**src/rtl/lfsr_scramble_sync_ctrl.sv**
```systemverilog
//------------------------------------------------------------------------------
// lfsr_scramble_sync_ctrl : valid/ready scrambling stage with periodic sync-word
//                           insertion and scrambler reseed for receiver realign
// Revision : 1.0
//------------------------------------------------------------------------------
`default_nettype none

module lfsr_scramble #(
    parameter int                    DATA_WIDTH  = 64,
    parameter int                    LFSR_WIDTH  = 58,
    parameter logic [LFSR_WIDTH-1:0] LFSR_POLY   = 58'h8000000001,
    parameter logic [LFSR_WIDTH-1:0] LFSR_INIT   = {LFSR_WIDTH{1'b1}},
    parameter string                 LFSR_CONFIG = "FIBONACCI",
    parameter bit                    REVERSE     = 1'b1,
    parameter string                 STYLE       = "AUTO"
) (
    input  logic                  clk,
    input  logic                  rst,
    input  logic [DATA_WIDTH-1:0] data_in,
    input  logic                  data_in_valid,
    output logic [DATA_WIDTH-1:0] data_out
);

    localparam int BW     = (DATA_WIDTH > 1) ? $clog2(DATA_WIDTH) : 1;
    localparam bit GALOIS = (LFSR_CONFIG == "GALOIS");

    logic [LFSR_WIDTH-1:0] state_reg;
    logic [DATA_WIDTH-1:0] out_reg;

    // Self-synchronising scrambler: the LFSR is fed with its own output bits.
    function automatic logic [LFSR_WIDTH+DATA_WIDTH-1:0] scramble_word(
        input logic [LFSR_WIDTH-1:0] s_in,
        input logic [DATA_WIDTH-1:0] d
    );
        logic [LFSR_WIDTH-1:0] s;
        logic [DATA_WIDTH-1:0] o;
        logic [BW-1:0]         b;
        logic                  fb;
        s  = s_in;
        o  = '0;
        fb = 1'b0;
        for (int i = 0; i < DATA_WIDTH; i++) begin
            b = BW'((REVERSE != 1'b0) ? i : DATA_WIDTH - 1 - i);
            if (GALOIS) begin
                o[b] = d[b] ^ s[LFSR_WIDTH-1];
                s    = {s[LFSR_WIDTH-2:0], 1'b0} ^ (o[b] ? LFSR_POLY : '0);
            end else begin
                fb   = s[LFSR_WIDTH-1] ^ (^(s[LFSR_WIDTH-2:0] & LFSR_POLY[LFSR_WIDTH-1:1]));
                o[b] = d[b] ^ fb;
                s    = {s[LFSR_WIDTH-2:0], o[b]};
            end
        end
        return {s, o};
    endfunction

    // Every implementation style resolves to the same unrolled loop.
    generate
        if (STYLE != "AUTO" && STYLE != "LOOP" && STYLE != "REDUCTION") begin : g_style_other
        end
    endgenerate

    always_ff @(posedge clk) begin
        if (rst) begin
            state_reg <= LFSR_INIT;
            out_reg   <= '0;
        end else if (data_in_valid) begin
            {state_reg, out_reg} <= scramble_word(state_reg, data_in);
        end
    end

    assign data_out = out_reg;

endmodule

module lfsr_scramble_sync_ctrl #(
    parameter int                    DATA_WIDTH  = 64,
    parameter int                    LFSR_WIDTH  = 58,
    parameter logic [LFSR_WIDTH-1:0] LFSR_POLY   = 58'h8000000001,
    parameter logic [LFSR_WIDTH-1:0] LFSR_INIT   = {LFSR_WIDTH{1'b1}},
    parameter string                 LFSR_CONFIG = "FIBONACCI",
    parameter bit                    REVERSE     = 1'b1,
    parameter string                 STYLE       = "AUTO",
    parameter int                    SYNC_PERIOD = 1024,
    parameter logic [DATA_WIDTH-1:0] SYNC_WORD   = 64'h78F0_78F0_78F0_78F0
) (
    input  logic                  clk,
    input  logic                  rst,
    input  logic [DATA_WIDTH-1:0] s_axis_tdata,
    input  logic                  s_axis_tvalid,
    output logic                  s_axis_tready,
    output logic [DATA_WIDTH-1:0] m_axis_tdata,
    output logic                  m_axis_tvalid,
    input  logic                  m_axis_tready,
    output logic                  m_axis_tsync,
    input  logic                  force_sync,
    output logic [15:0]           sync_count
);

    localparam int              CW     = $clog2(SYNC_PERIOD + 1);
    localparam logic [CW-1:0]   LAST   = CW'(SYNC_PERIOD - 1);
    localparam logic [0:0]      S_SYNC = 1'b0;
    localparam logic [0:0]      S_RUN  = 1'b1;

    logic [0:0]            state;
    logic [0:0]            state_next;
    logic [CW-1:0]         word_cnt;
    logic                  force_pend;
    logic                  inflight;
    logic                  accept;
    logic                  pop;
    logic                  sync_write;
    logic                  fifo_wr;
    logic [DATA_WIDTH:0]   fifo_wdata;
    logic [DATA_WIDTH:0]   fifo_mem [4];
    logic [DATA_WIDTH:0]   fifo_head;
    logic [1:0]            wr_ptr;
    logic [1:0]            rd_ptr;
    logic [2:0]            fifo_count;
    logic [DATA_WIDTH-1:0] scr_out;

    assign accept = s_axis_tvalid & s_axis_tready;
    assign pop    = m_axis_tvalid & m_axis_tready;

    lfsr_scramble #(
        .DATA_WIDTH  (DATA_WIDTH),
        .LFSR_WIDTH  (LFSR_WIDTH),
        .LFSR_POLY   (LFSR_POLY),
        .LFSR_INIT   (LFSR_INIT),
        .LFSR_CONFIG (LFSR_CONFIG),
        .REVERSE     (REVERSE),
        .STYLE       (STYLE)
    ) u_scramble (
        .clk           (clk),
        .rst           (rst | sync_write),
        .data_in       (s_axis_tdata),
        .data_in_valid (accept),
        .data_out      (scr_out)
    );

    always_ff @(posedge clk) begin
        if (rst) begin
            state <= S_SYNC;
        end else begin
            state <= state_next;
        end
    end

    // A force request is honoured only after the word accepted alongside it.
    always_comb begin
        state_next = state;
        case (state)
            S_SYNC: if (sync_write) state_next = S_RUN;
            S_RUN:  if (force_pend || (accept && (word_cnt == LAST || force_sync)))
                        state_next = S_SYNC;
            default: state_next = S_SYNC;
        endcase
    end

    always_comb begin
        s_axis_tready = 1'b0;
        sync_write    = 1'b0;
        case (state)
            S_SYNC: sync_write    = !inflight && (fifo_count < 3'd4);
            S_RUN:  s_axis_tready = ({1'b0, fifo_count} + {3'b000, inflight}) <= 4'd2;
            default: ;
        endcase
    end

    always_ff @(posedge clk) begin
        if (rst) begin
            word_cnt   <= '0;
            force_pend <= 1'b0;
            inflight   <= 1'b0;
            sync_count <= '0;
        end else begin
            inflight <= accept;
            if (sync_write) begin
                word_cnt   <= '0;
                force_pend <= 1'b0;
                sync_count <= sync_count + 16'd1;
            end else begin
                if (force_sync) force_pend <= 1'b1;
                if (accept) word_cnt <= (state_next == S_SYNC) ? '0 : word_cnt + 1'b1;
            end
        end
    end

    // A sync is only written with nothing in flight, so the two sources never collide.
    assign fifo_wr    = inflight | sync_write;
    assign fifo_wdata = sync_write ? {1'b1, SYNC_WORD} : {1'b0, scr_out};

    always_ff @(posedge clk) begin
        if (fifo_wr) fifo_mem[wr_ptr] <= fifo_wdata;
    end

    always_ff @(posedge clk) begin
        if (rst) begin
            wr_ptr     <= '0;
            rd_ptr     <= '0;
            fifo_count <= '0;
        end else begin
            if (fifo_wr) wr_ptr <= wr_ptr + 2'd1;
            if (pop)     rd_ptr <= rd_ptr + 2'd1;
            fifo_count <= fifo_count + {2'b00, fifo_wr} - {2'b00, pop};
        end
    end

    assign fifo_head     = fifo_mem[rd_ptr];
    assign m_axis_tvalid = (fifo_count != 3'd0);
    assign m_axis_tdata  = m_axis_tvalid ? fifo_head[DATA_WIDTH-1:0] : '0;
    assign m_axis_tsync  = m_axis_tvalid & fifo_head[DATA_WIDTH];

endmodule

`default_nettype wire

```
**config.mk**
```make
export PLATFORM = asap7
export DESIGN_NAME = lfsr_scramble_sync_ctrl
export DESIGN_NICKNAME = d
export VERILOG_FILES = /design/src/rtl/lfsr_scramble_sync_ctrl.sv
export SDC_FILE = /design/constraint.sdc
export NUM_CORES = 1
export LEC_CHECK = 0
export ABC_CLOCK_PERIOD_IN_PS = 600
export BUFFER_PORTS_ARGS = -buffer_cell BUFx2_ASAP7_75t_R
export CAP_MARGIN = 20
export CORE_MARGIN = 2
export CORE_UTILIZATION = 60
export CORNER = BC
export CTS_BUF_LIST = BUFx2_ASAP7_75t_R
export DETAILED_ROUTE_END_ITERATION = 8
export GPL_ROUTABILITY_DRIVEN = 0
export PLACE_DENSITY = 0.9
export SYNTH_ARGS = -nofsm -noshare
export SYNTH_HDL_FRONTEND = slang
export SYNTH_SLANG_ARGS = --single-unit
```
**constraint.sdc**
```tcl
# times in ps, capacitances in fF
create_clock -name clk -period 600 [get_ports clk]
set_input_delay 60 -clock clk [delete_from_list [all_inputs] [get_ports clk]]
set_output_delay 60 -clock clk [all_outputs]
set_load 5 [all_outputs]
```
==> results by group, run 1 <==
Pwr
  – Clock share of power: 0.202
  – Sw Ratio: 0.3317
  – LEAKAGE: 0.2019 uW
  – Sw Pwr: 1002 uW
  – Reg power frac: 0.518
  – Int Power: 2019 uW
  – Peak supply drop: 0.003344 V
  – Comb power frac: 0.280
  – Power Density: 9749 mW/mm^2

STA
  – Slew HR: 0.1161
  – F_max: 2347 MHz
  – RSZ-0062 raised after global routing: false
  – Tmin final: 426.1 ps
  – Worst slew pin tran: 282.8 ps
  – Final hold violations: 0
  – Worst Clk Skew: 6.096 ps
  – Final hold slack: 13.95 ps
  – Max-slew violations: 0
  – Final Setup Violations: 0
  – Fin crit share: 0.7102
  – Setup tns final: 0 ps

Drt
  – First drt pass iteration count: 4
  – Wire length per cell: 2.523 um
  – Via count: 19.80k
  – M4 WL: 842 um
  – DR vias/cell: 7.933
  – Drt drc: 0
  – WL final: 6298 um
  – M3 WL post-DR: 2973 um
  – Routed M2 length: 2299 um
  – Final ANT Viol Nets: 0
  – DRT iter0 DRCs: 467

Floorplan
  – Site Rows: 81
  – Core area: 484.2 um^2
  – Die Footprint: 686.8 um^2
  – Initial core utilization: 0.6111
  – Ports: 152
  – Die height: 26.21 um
  – Die Wd: 26.21 um

Worst setup path
  – CP endpoint kind: output pin
  – Critical Path, Cell by Cell: NAND3x2, OA21x2, BUFx2
  – Startpoint Class: flop
  – CP Data Arrival Time: 366 ps
  – CP bufs+invs: 1
  – Crit path max-delay family: simple AND/OR/NAND/NOR gates
  – Reg2reg start: fifo_count[2]
  – Crit path from: fifo_count[2]
  – CP max-delay cell: NAND3x2
  – CP Max Fanout: 71
  – Req. time, crit path: 540 ps
  – Critical path class: flop to output pin
  – Slowest stage delay, CP: 102 ps

CTS
  – Htree depth: 3
  – Worst skew pair latency: 77 ps
  – Clock Tree Buf Depth: 3
  – CTS resizes: 0
  – Clock sinks: 421
  – CTS Buf Count: 72
  – Clock Root Buffer: BUFx2
  – CTS clk-pin slew, worst paths: 18 ps
  – CTS tree: built

Logic synthesis
  – FFs w/ async S/R, synth: 0
  – Post-synth top area cell: DFFHQNx1
  – Top cells by area, synth: DFFHQNx1 41%, OA211x2 5.5%, XNOR2x2 5.4%, NOR2x1 5.4%, AOI21x1 5.3%
  – Post-synth top flop: DFFHQNx1
  – Yosys warning total: 1
  – Post-Synthesis Cells: 2,213
  – Yosys reg bits: 421
  – Syn_nets: 2,282
  – Syn Std Cell Area: 295.9 um^2
  – Synth unique cells: 34
  – Top cell type's share of synthesized area: 0.4149
  – Syn avg cell area: 0.1337 um^2
  – Register area share after synthesis: 0.4149

GRT
  – Gr usage total: 0.1086
  – Vias in the first global route: 18.01k
  – Overflow after GRT: 0
  – First-pass GRT wire length: 9593 um
  – Largest net degree at the start of global routing: 100

Hold path
  – Min-delay worst type: primary input to flop
  – Beginning of the worst hold path: force_sync

Place
  – DP Area: 301.0 um^2
  – Buffers on Ports: 151
  – Post-DP HPWL: 4228 um

Finish
  – Most frequent cells in the layout: 420 x DFFHQNx1, 258 x BUFx2, 181 x NOR2x1
  – Layout area overhead: 4.711%
  – Most common cell after layout, fill and taps aside: DFFHQNx1
  – Ant diodes: 0
  – Design area: 309.8 um^2
  – Net total in the final layout: 2,362
  – Share of cells above drive strength 1: 0.3440
  – Number of flip-flops under the largest register name: 260

Flow run
  – Max-cap viol count: 0

Outcome
  – Outcome: finished, final reports clean
[layer usage]
metal  part of all wire  vias up  global-route usage
M1                    -     7585                   -
M2                 0.37    10590              0.2546
M3                 0.47     1416              0.2151
M4                 0.13      208             0.03643
M5                0.029        4             0.02382
M6              0.00016        0                   0
M7                    0        -                   0
[synth_stat cells, types with 20 or more instances]
library cell / n
DFFHQNx1: 421
NOR2x1: 181
NAND2x1: 177
INVx1: 171
AND3x1: 154
AO21x1: 142
BUFx2: 141
OA211x2: 140
AOI21x1: 134
AND2x2: 111
OA21x2: 104
XNOR2x2: 99
OR3x1: 68
BUFx3: 22
AO31x2: 21
NAND3x1: 21
AND4x1: 20
[power by group through the flow]
stage          Clock [uW]  Combinational (uW)  Sequential (uW)
2_1_floorplan           0                 731             1590
3_3_place_gp            0                 821             1600
3_5_place_dp            0                 835             1610
4_1_cts               608                 837             1570
5_1_grt               647                 878             1570
6_report              611                 845             1570
[final timing paths]
check / cells past startpoint / slack [ps] / endpoint
worst min register to register: 1 / 36 / fifo_mem[2][21]
worst max-delay path: 3 / 174 / m_axis_tdata[7]
worst max register to register: 4 / 248 / word_cnt[10]
worst min-delay path: 4 / 14 / force_pend
[worst register-to-register path: cells and delay by family (launching register included)]
kind	cells	stage delay, ps
AND/OR/NAND/NOR	3	203
AO/OA/AOI/OAI	1	66
flip-flops	1	76
[through the flow]
| step | setup WS (ps) | utilization | instances | total power [uW] |
|---|---|---|---|---|
| after global routing | 155.3 | 0.6399 | 2496 | 3099 |
| after detailed placement | 240.2 | 0.6217 | 2377 | 2445 |
| after CTS | 185.8 | 0.6391 | 2494 | 3012 |
| after global placement | 246.4 | 0.6217 | 2377 | 2426 |
| final | 173.9 | 0.6399 | 2496 | 3021 |
| after floorplan | 364.7 | - | 2213 | 2316 |
[final cells by class]
cell class,instances,area (um^2)
clock buffers,104,7.582
clock inverters,11,0.6707
fillers,2246,174.4
inverters,171,7.480
multi-input cells,1449,152.6
flip-flops and latches,421,122.8
well taps,162,4.724
repair buffers,178,13.97
[kinds of logic after synthesis]
family	Yosys count	synth area share
simple gates	771	0.2385
xor+xnor	112	0.06071
buf+inv	343	0.07056
flops	421	0.4149
compound gates	566	0.2153
[timing repair]
action / 4_1_cts / 5_1_grt
hold endpoints to repair: 2 / 1
hold buffers: 2 / 1
setup buffers: 0 / 0
Note: power is estimated with default switching activity, not from simulation.
==> run 2: changes to the inputs <==
--- a/config.mk
+++ b/config.mk
@@ -5,7 +5,7 @@
 export SDC_FILE = /design/constraint.sdc
 export NUM_CORES = 1
 export LEC_CHECK = 0
-export ABC_CLOCK_PERIOD_IN_PS = 600
+export ABC_CLOCK_PERIOD_IN_PS = 422
 export BUFFER_PORTS_ARGS = -buffer_cell BUFx2_ASAP7_75t_R
 export CAP_MARGIN = 20
 export CORE_MARGIN = 2
==> constraint.sdc (replaced) <==
# times in ps, capacitances in fF
create_clock -name clk -period 422 [get_ports clk]
set_input_delay 42.2 -clock clk [delete_from_list [all_inputs] [get_ports clk]]
set_output_delay 42.2 -clock clk [all_outputs]
set_load 5 [all_outputs]
==> run 2 against run 1 <==
Effect of this change:
- combinational power grew 42%
- utilization grew 0.58 points
- register-to-register slack lost 130 ps
- sequential power grew 42%
- via count grew 1.5%
- setup slack lost 120 ps
- clock power grew 41%
- worst hold slack lost 5.2 ps
- final area grew 0.91%
==> results by group, run 2 (synthesis gave the netlist of run 1 again) <==
CTS
  – Clock Tree Buf Depth: 3 (unchanged)
  – Clock Root Buffer: BUFx2
  – CTS resizes: 0 (unchanged)
  – Worst skew pair latency: 78 ps (about the same)
  – CTS clk-pin slew, worst paths: 21 ps (+2 ps)
  – CTS tree: built
  – Clock sinks: 421 (unchanged)
  – Htree depth: 3 (unchanged)
  – CTS Buf Count: 72 (unchanged)

Finish
  – Final cell count without fillers: 2,526 (+1.2%)
  – Net total in the final layout: 2,396 (+1.4%)
  – Ant diodes: 0 (unchanged)
  – Most frequent cells in the layout: 420 x DFFHQNx1, 276 x BUFx2, 181 x NOR2x1
  – Share of cells above drive strength 1: 0.3524 (+0.008324)
  – Number of flip-flops under the largest register name: 260 (unchanged)
  – Layout area overhead: 5.667%
  – Most common cell after layout, fill and taps aside: DFFHQNx1

Drt
  – First drt pass iteration count: 4 (unchanged)
  – Final ANT Viol Nets: 0 (unchanged)
  – DRT iter0 DRCs: 466 (-0.21%)
  – Drt drc: 0 (unchanged)
  – Via count: 20.09k (+1.5%)
  – DR vias/cell: 7.954 (+0.26%)
  – Wire length per cell: 2.520 um (-0.14%)
  – WL final: 6365 um (+1.1%)

Worst setup path
  – CP Data Arrival Time: 328 ps (-38 ps)
  – R2R depth: 5 (+1)
  – CP Max Fanout: 34 (-52%)
  – Req. time, crit path: 380 ps (-160 ps)
  – Worst R2R Setup Slack: 114 ps (-134 ps)
  – Reg2reg start: fifo_count[2]
  – Slowest stage delay, CP: 76 ps (-26 ps)
  – R2r endpoint: u_scramble.data_out[55]
  – Startpoint Class: flop
  – CP max-delay cell: DFFHQNx1
  – Critical Path, Cell by Cell: NAND3x2, BUFx3, OA21x2, BUFx2
  – Critical path class: flop to output pin
  – CP endpoint kind: output pin

STA
  – Slew HR: 0.2109 (+0.09479)
  – Final setup margin: 51.85 ps (-122.0 ps)
  – RSZ-0062 raised after global routing: false
  – Worst slew pin tran: 252.5 ps (-30.33 ps)
  – Worst Clk Skew: 7.013 ps (+0.9170 ps)
  – Final hold violations: 0 (unchanged)
  – Setup tns final: 0 ps (unchanged)
  – Fin crit share: 0.8771
  – Tmin final: 370.2 ps
  – Final Setup Violations: 0 (unchanged)
  – Max-slew violations: 0 (unchanged)
  – F_max: 2702 MHz

Pwr
  – LEAKAGE: 0.2046 uW (+1.4%)
  – Sw Pwr: 1421 uW (+42%)
  – Reg power frac: 0.519 (about the same)
  – Power Density: 13,720 mW/mm^2 (+41%)
  – Comb power frac: 0.280 (about the same)
  – Peak supply drop: 0.005447 V (+63%)
  – Sw Ratio: 0.3314 (about the same)
  – Clock share of power: 0.201 (about the same)
  – Int Power: 2868 uW (+42%)

Outcome
  – Outcome: finished, final reports clean

Floorplan
  – Core area: 484.2 um^2 (unchanged)
  – Die Footprint: 686.8 um^2 (unchanged)
  – Site Rows: 81 (unchanged)
  – Initial core utilization: 0.6111 (unchanged)
  – Die height: 26.21 um (unchanged)
  – Ports: 152 (unchanged)
  – Die Wd: 26.21 um (unchanged)

Place
  – Post-DP HPWL: 4366 um (+3.3%)
  – Cell count after placement: 2,395 (+0.76%)
  – Buffers on Ports: 151 (unchanged)
  – Place WS: 122.1 ps (-118.1 ps)

GRT
  – Largest net degree at the start of global routing: 134 (+34%)
  – Overflow after GRT: 0 (unchanged)
  – Vias in the first global route: 18.07k (+0.31%)
  – First-pass GRT wire length: 9635 um (+0.44%)
  – Gr usage total: 0.1088 (+0.0002379)

Hold path
  – Min-delay worst type: primary input to flop
  – Worst hold stages: 4 (unchanged)
  – Hold EP: u_scramble.data_out[59]
  – Beginning of the worst hold path: s_axis_tdata[59]

Flow run
  – Max-cap viol count: 0 (unchanged)
run 2: critical path, delay by kind of cell, from the launching register on:
kind                   cells  cell delay (ps)
buffers and inverters      2               57
and+or+nand+nor            1               75
DFF                        1               76
AOI/OAI and AO/OA          1               21
run 2: power by group through the flow:
stage               registers [uW]  clock network [uW]  logic [uW]
floorplan                     2250                   0        1040
global placement              2280                   0        1170
detailed placement            2290                   0        1190
CTS                           2230                 856        1200
global route                  2240                 908        1250
finish                        2230                 860        1200
run 2: layout make-up:
class / instances / area (um^2)
multi-input combinational: 1449 / 152.6
clock inverter: 6 / 0.3499
timing repair buffer: 212 / 17.04
tap: 162 / 4.724
inverter: 171 / 7.480
clock buffer: 105 / 7.655
sequential: 421 / 122.8
fill: 2233 / 171.5
run 2: worst max path at each step:
stage / start / to / cells after the start
global placement: rst / u_scramble.state_reg[36] / 5
global route: fifo_count[2] / m_axis_tdata[23] / 4
floorplan: fifo_count[2] / m_axis_tdata[54] / 5
finish: fifo_count[2] / m_axis_tdata[23] / 4
CTS: fifo_count[2] / m_axis_tdata[23] / 4
detailed placement: rst / u_scramble.state_reg[30] / 5
run 2: metal layers:
layer | up-vias | wire (um) | track usage
M5 | 4 | 201 | 0.02716
M3 | 1460 | 3032 | 0.2164
M1 | 7649 | - | -
M7 | - | 0 | 0
M2 | 10790 | 2276 | 0.2513
M4 | 186 | 846 | 0.03648
M6 | 0 | 9 | 0
run 2: what timing repair did:
action	in CTS	in global routing
endpoints found under the hold margin	24	10
hold buffers	14	6
setup buffers	0	0
run 2: per-stage QoR:
stage	instance area, um^2	hold slack [ps]	utilization	total power, uW
6_report	312.7	8.753	0.6457	4290
5_1_grt	312.7	1.672	0.6457	4397
3_5_place_dp	303.2	36.21	0.6262	3476
4_1_cts	312.2	0.4825	0.6448	4277
2_1_floorplan	295.9	35.17	-	3293
3_3_place_gp	303.2	35.86	0.6262	3450
==> run 3: changes to the inputs <==
--- a/config.mk
+++ b/config.mk
@@ -17,4 +17,6 @@
 export PLACE_DENSITY = 0.9
 export SYNTH_ARGS = -nofsm -noshare
 export SYNTH_HDL_FRONTEND = slang
+export SYNTH_HIERARCHICAL = 1
+export SYNTH_MINIMUM_KEEP_SIZE = 0
 export SYNTH_SLANG_ARGS = --single-unit
==> run 3 against run 2 <==
Effect of this change:
- the run now ends with max-slew violations unresolved
- sequential cell count stayed put
- clock skew hardly changed
- global-route usage is 0.18 points lower
- final cell count is 5.3% higher
- routed wire length is 0.16% higher
- sequential share of layout area is 0.85 points lower
- sequential power is 9% higher
- non-clock buffer count is 6 lower
- largest cell class unchanged
==> results by group, run 3 <==
Logic synthesis
  – Syn avg cell area: 0.1298 um^2 (-2.9%)
  – Syn Std Cell Area: 302.2 um^2 (+2.1%)
  – Top cells by area, synth: DFFHQNx1 41%, NAND2x1 7.4%, OA21x2 7.1%, OA211x2 6.3%, XNOR2x2 6.1%
  – Top cell type's share of synthesized area: 0.4062 (-0.008726)
  – Largest family of logic cells by synthesized area: compound AO/OA/AOI/OAI gates
  – Post-synthesis simple-gate area fraction: 0.2154 (-0.02311)
  – Yosys warning total: 33 (+32)
  – Post-synthesis adder-cell area fraction: 0.0006753 (+0.0006753)
  – Synth unique cells: 40 (+18%)
  – Register area share after synthesis: 0.4062 (-0.008726)
  – FFs w/ async S/R, synth: 0 (unchanged)
  – Xor/xnor share of the synthesized area: 0.07376 (+0.01305)
  – Syn_nets: 2,398 (+5.1%)
  – Post-synth top flop: DFFHQNx1
  – Post-synth top area cell: DFFHQNx1
  – Most common library cells after synthesis: 421 x DFFHQNx1, 255 x NAND2x1, 239 x INVx1, 210 x OA21x2, 202 x AO21x1
  – Compound-cell area share of the yosys netlist: 0.2267 (+0.01139)
  – Yosys reg bits: 421 (unchanged)
  – Top-count cell post-synth: DFFHQNx1
  – Post-Synthesis Cells: 2,328 (+5.2%)

Drt
  – Via count: 20.23k (+0.67%)
  – Final ANT Viol Nets: 0 (unchanged)
  – First drt pass iteration count: 4 (unchanged)
  – WL final: 6375 um (+0.16%)
  – DR vias/cell: 7.603 (-4.4%)
  – Wire length per cell: 2.397 um (-4.9%)
  – DRT iter0 DRCs: 535 (+15%)
  – Drt drc: 0 (unchanged)

Finish
  – Layout area overhead: 5.741% (about the same)
  – Number of flip-flops under the largest register name: 260 (unchanged)
  – Share of cells above drive strength 1: 0.4375 (+0.08513)
  – Most frequent cells in the layout: 420 x DFFHQNx1, 281 x BUFx2, 254 x NAND2x1
  – Ant diodes: 0 (unchanged)
  – Core Util, Final: 0.6457 (about the same)
  – Most common cell after layout, fill and taps aside: DFFHQNx1
  – Net total in the final layout: 2,517 (+5.1%)

Pwr
  – LEAKAGE: 0.2165 uW (+5.8%)
  – Power Density: 19,100 mW/mm^2 (+39%)
  – Peak supply drop: 0.007919 V (+45%)
  – Design Power: 6106 uW (+42%)

Floorplan
  – Die height: 26.44 um (+0.91%)
  – Initial core utilization: 0.6106 (about the same)
  – Die Wd: 26.44 um (+0.91%)
  – Site Rows: 82 (+1.2%)
  – Core area: 495.0 um^2 (+2.2%)
  – Ports: 152 (unchanged)
  – Die Footprint: 699.3 um^2 (+1.8%)

CTS
  – Htree depth: 3 (unchanged)
  – CTS resizes: 0 (unchanged)
  – Clock Tree Buf Depth: 3 (unchanged)
  – CTS Buf Count: 73 (+1.4%)
  – CTS tree: built
  – Clock Root Buffer: BUFx2
  – Post-CTS setup buffer count: 0 (unchanged)
  – Cts hold-fix bufs: 20 (+6)
  – Clock sinks: 421 (unchanged)
  – Worst skew pair latency: 78 ps (about the same)
  – CTS clk-pin slew, worst paths: 21 ps (about the same)

GRT
  – Vias in the first global route: 18.29k (+1.3%)
  – Overflow after GRT: 0 (unchanged)
  – Largest net degree at the start of global routing: 144 (+7.5%)
  – Gr usage total: 0.1070 (-0.001837)
  – First-pass GRT wire length: 9784 um (+1.5%)

Hold path
  – Hold EP: u_scramble/data_out[47]
  – Min-delay worst type: primary input to flop
  – Worst hold stages: 4 (unchanged)
  – Beginning of the worst hold path: s_axis_tdata[47]

Worst setup path
  – CP Data Arrival Time: 458 ps (+130 ps)
  – Reg2reg start: fifo_count[2]
  – Critical path class: flop to flop
  – Startpoint Class: flop
  – CP Max Fanout: 143 (+320%)
  – Crit path depth: 7 (+3)
  – Slowest stage delay, CP: 69 ps (-7 ps)
  – R2r endpoint: u_scramble/data_out[24]
  – CP bufs+invs: 3 (+1)
  – Req. time, crit path: 493 ps (+113 ps)
  – Critical Path, Cell by Cell: INVx1, OR4x1, INVx3, BUFx6f, NOR2x1, AO21x1, AND2x2
  – CP max-delay cell: DFFHQNx1
  – Worst R2R Setup Slack: 35 ps (-79 ps)
  – CP endpoint kind: flop
  – Crit path max-delay family: simple AND/OR/NAND/NOR gates
  – R2R depth: 7 (+2)

Flow run
  – Max-cap viol count: 0 (unchanged)

STA
  – F_max: 2583 MHz (-4.4%)
  – Final hold violations: 0 (unchanged)
  – Max-slew violations: 80 (+80)
  – Final Setup Violations: 0 (unchanged)
  – Worst slew pin tran: 376.4 ps (+123.9 ps)
  – Fin crit share: 0.9173 (+0.04017)
  – Slew HR: -0.1763 (-0.3872)
  – RSZ-0062 raised after global routing: false
  – Final setup margin: 34.90 ps (-16.95 ps)
  – Tmin final: 387.1 ps (+16.95 ps)
  – Setup tns final: 0 ps (unchanged)
  – Worst Clk Skew: 7.059 ps (+0.04596 ps)

Place
  – Place WS: 113.2 ps (-8.907 ps)
  – Buffers on Ports: 151 (unchanged)
  – Post-DP HPWL: 4354 um (-0.29%)

Outcome
  – Outcome: finished with violations
  – Violated checks: max-slew violations
## run 3: worst register-to-register path, stage delays in order (launching register included)
cell and delay [ps]:
DFFHQNx1 69, INVx1 22, OR4x1 40, INVx3 24, BUFx6f 36, NOR2x1 154, AO21x1 22, AND2x2 15
## run 3: where the power goes
group,switching (uW),leakage (uW),total [uW],internal [uW]
logic,1460,0.146,2790,1330
clock network,555,0.00522,896,341
registers,244,0.0648,2420,2170
total,2260,0.216,6110,3850
## run 3: worst max-delay path by stage
| stage | from | end |
|---|---|---|
| final | fifo_count[2] | u_scramble/data_out[24] |
| after floorplan | inflight | u_scramble/state_reg[23] |
| after detailed placement | fifo_count[2] | u_scramble/data_out[10] |
| after global placement | fifo_count[2] | u_scramble/data_out[9] |
| after CTS | flop | m_axis_tdata[19] |
| after global routing | flop | m_axis_tdata[31] |
## run 3: through the flow
stage                     hold slack, ps  cells  instance area, um^2
final                              8.263   2660                319.6
after detailed placement           35.11   2512                308.8
after CTS                          1.399   2656                319.1
after global routing              0.9726   2660                319.6
after floorplan                    33.23   2328                302.2
after global placement             33.95   2512                308.8
## run 3: area by class of cell
| class | instances | area (um^2) |
|---|---|---|
| fill | 2258 | 175.4 |
| multi-input combinational | 1505 | 156.3 |
| sequential | 421 | 122.8 |
| timing repair buffer | 206 | 16.36 |
| inverter | 240 | 10.54 |
| clock buffer | 107 | 7.800 |
| tap | 164 | 4.782 |
| clock inverter | 17 | 1.006 |
## run 3: kinds of logic (layout without fill, tap and decap cells)
kind of cell               after synthesis  count (layout)
AOI/OAI and AO/OA                      656             656
buffers and inverters                  402             570
and+or+nand+nor                        710             710
xor gates and xnor gates               138             138
DFF                                    421             421
adders and majority gates                1               1
## run 3: metal layers
metal	global-route usage	part of all wire	wire, um
M7	0	0	0
M6	0	0.00047	3
M5	0.02247	0.024	155
M4	0.03405	0.14	912
M3	0.2124	0.47	3028
M2	0.2523	0.36	2274
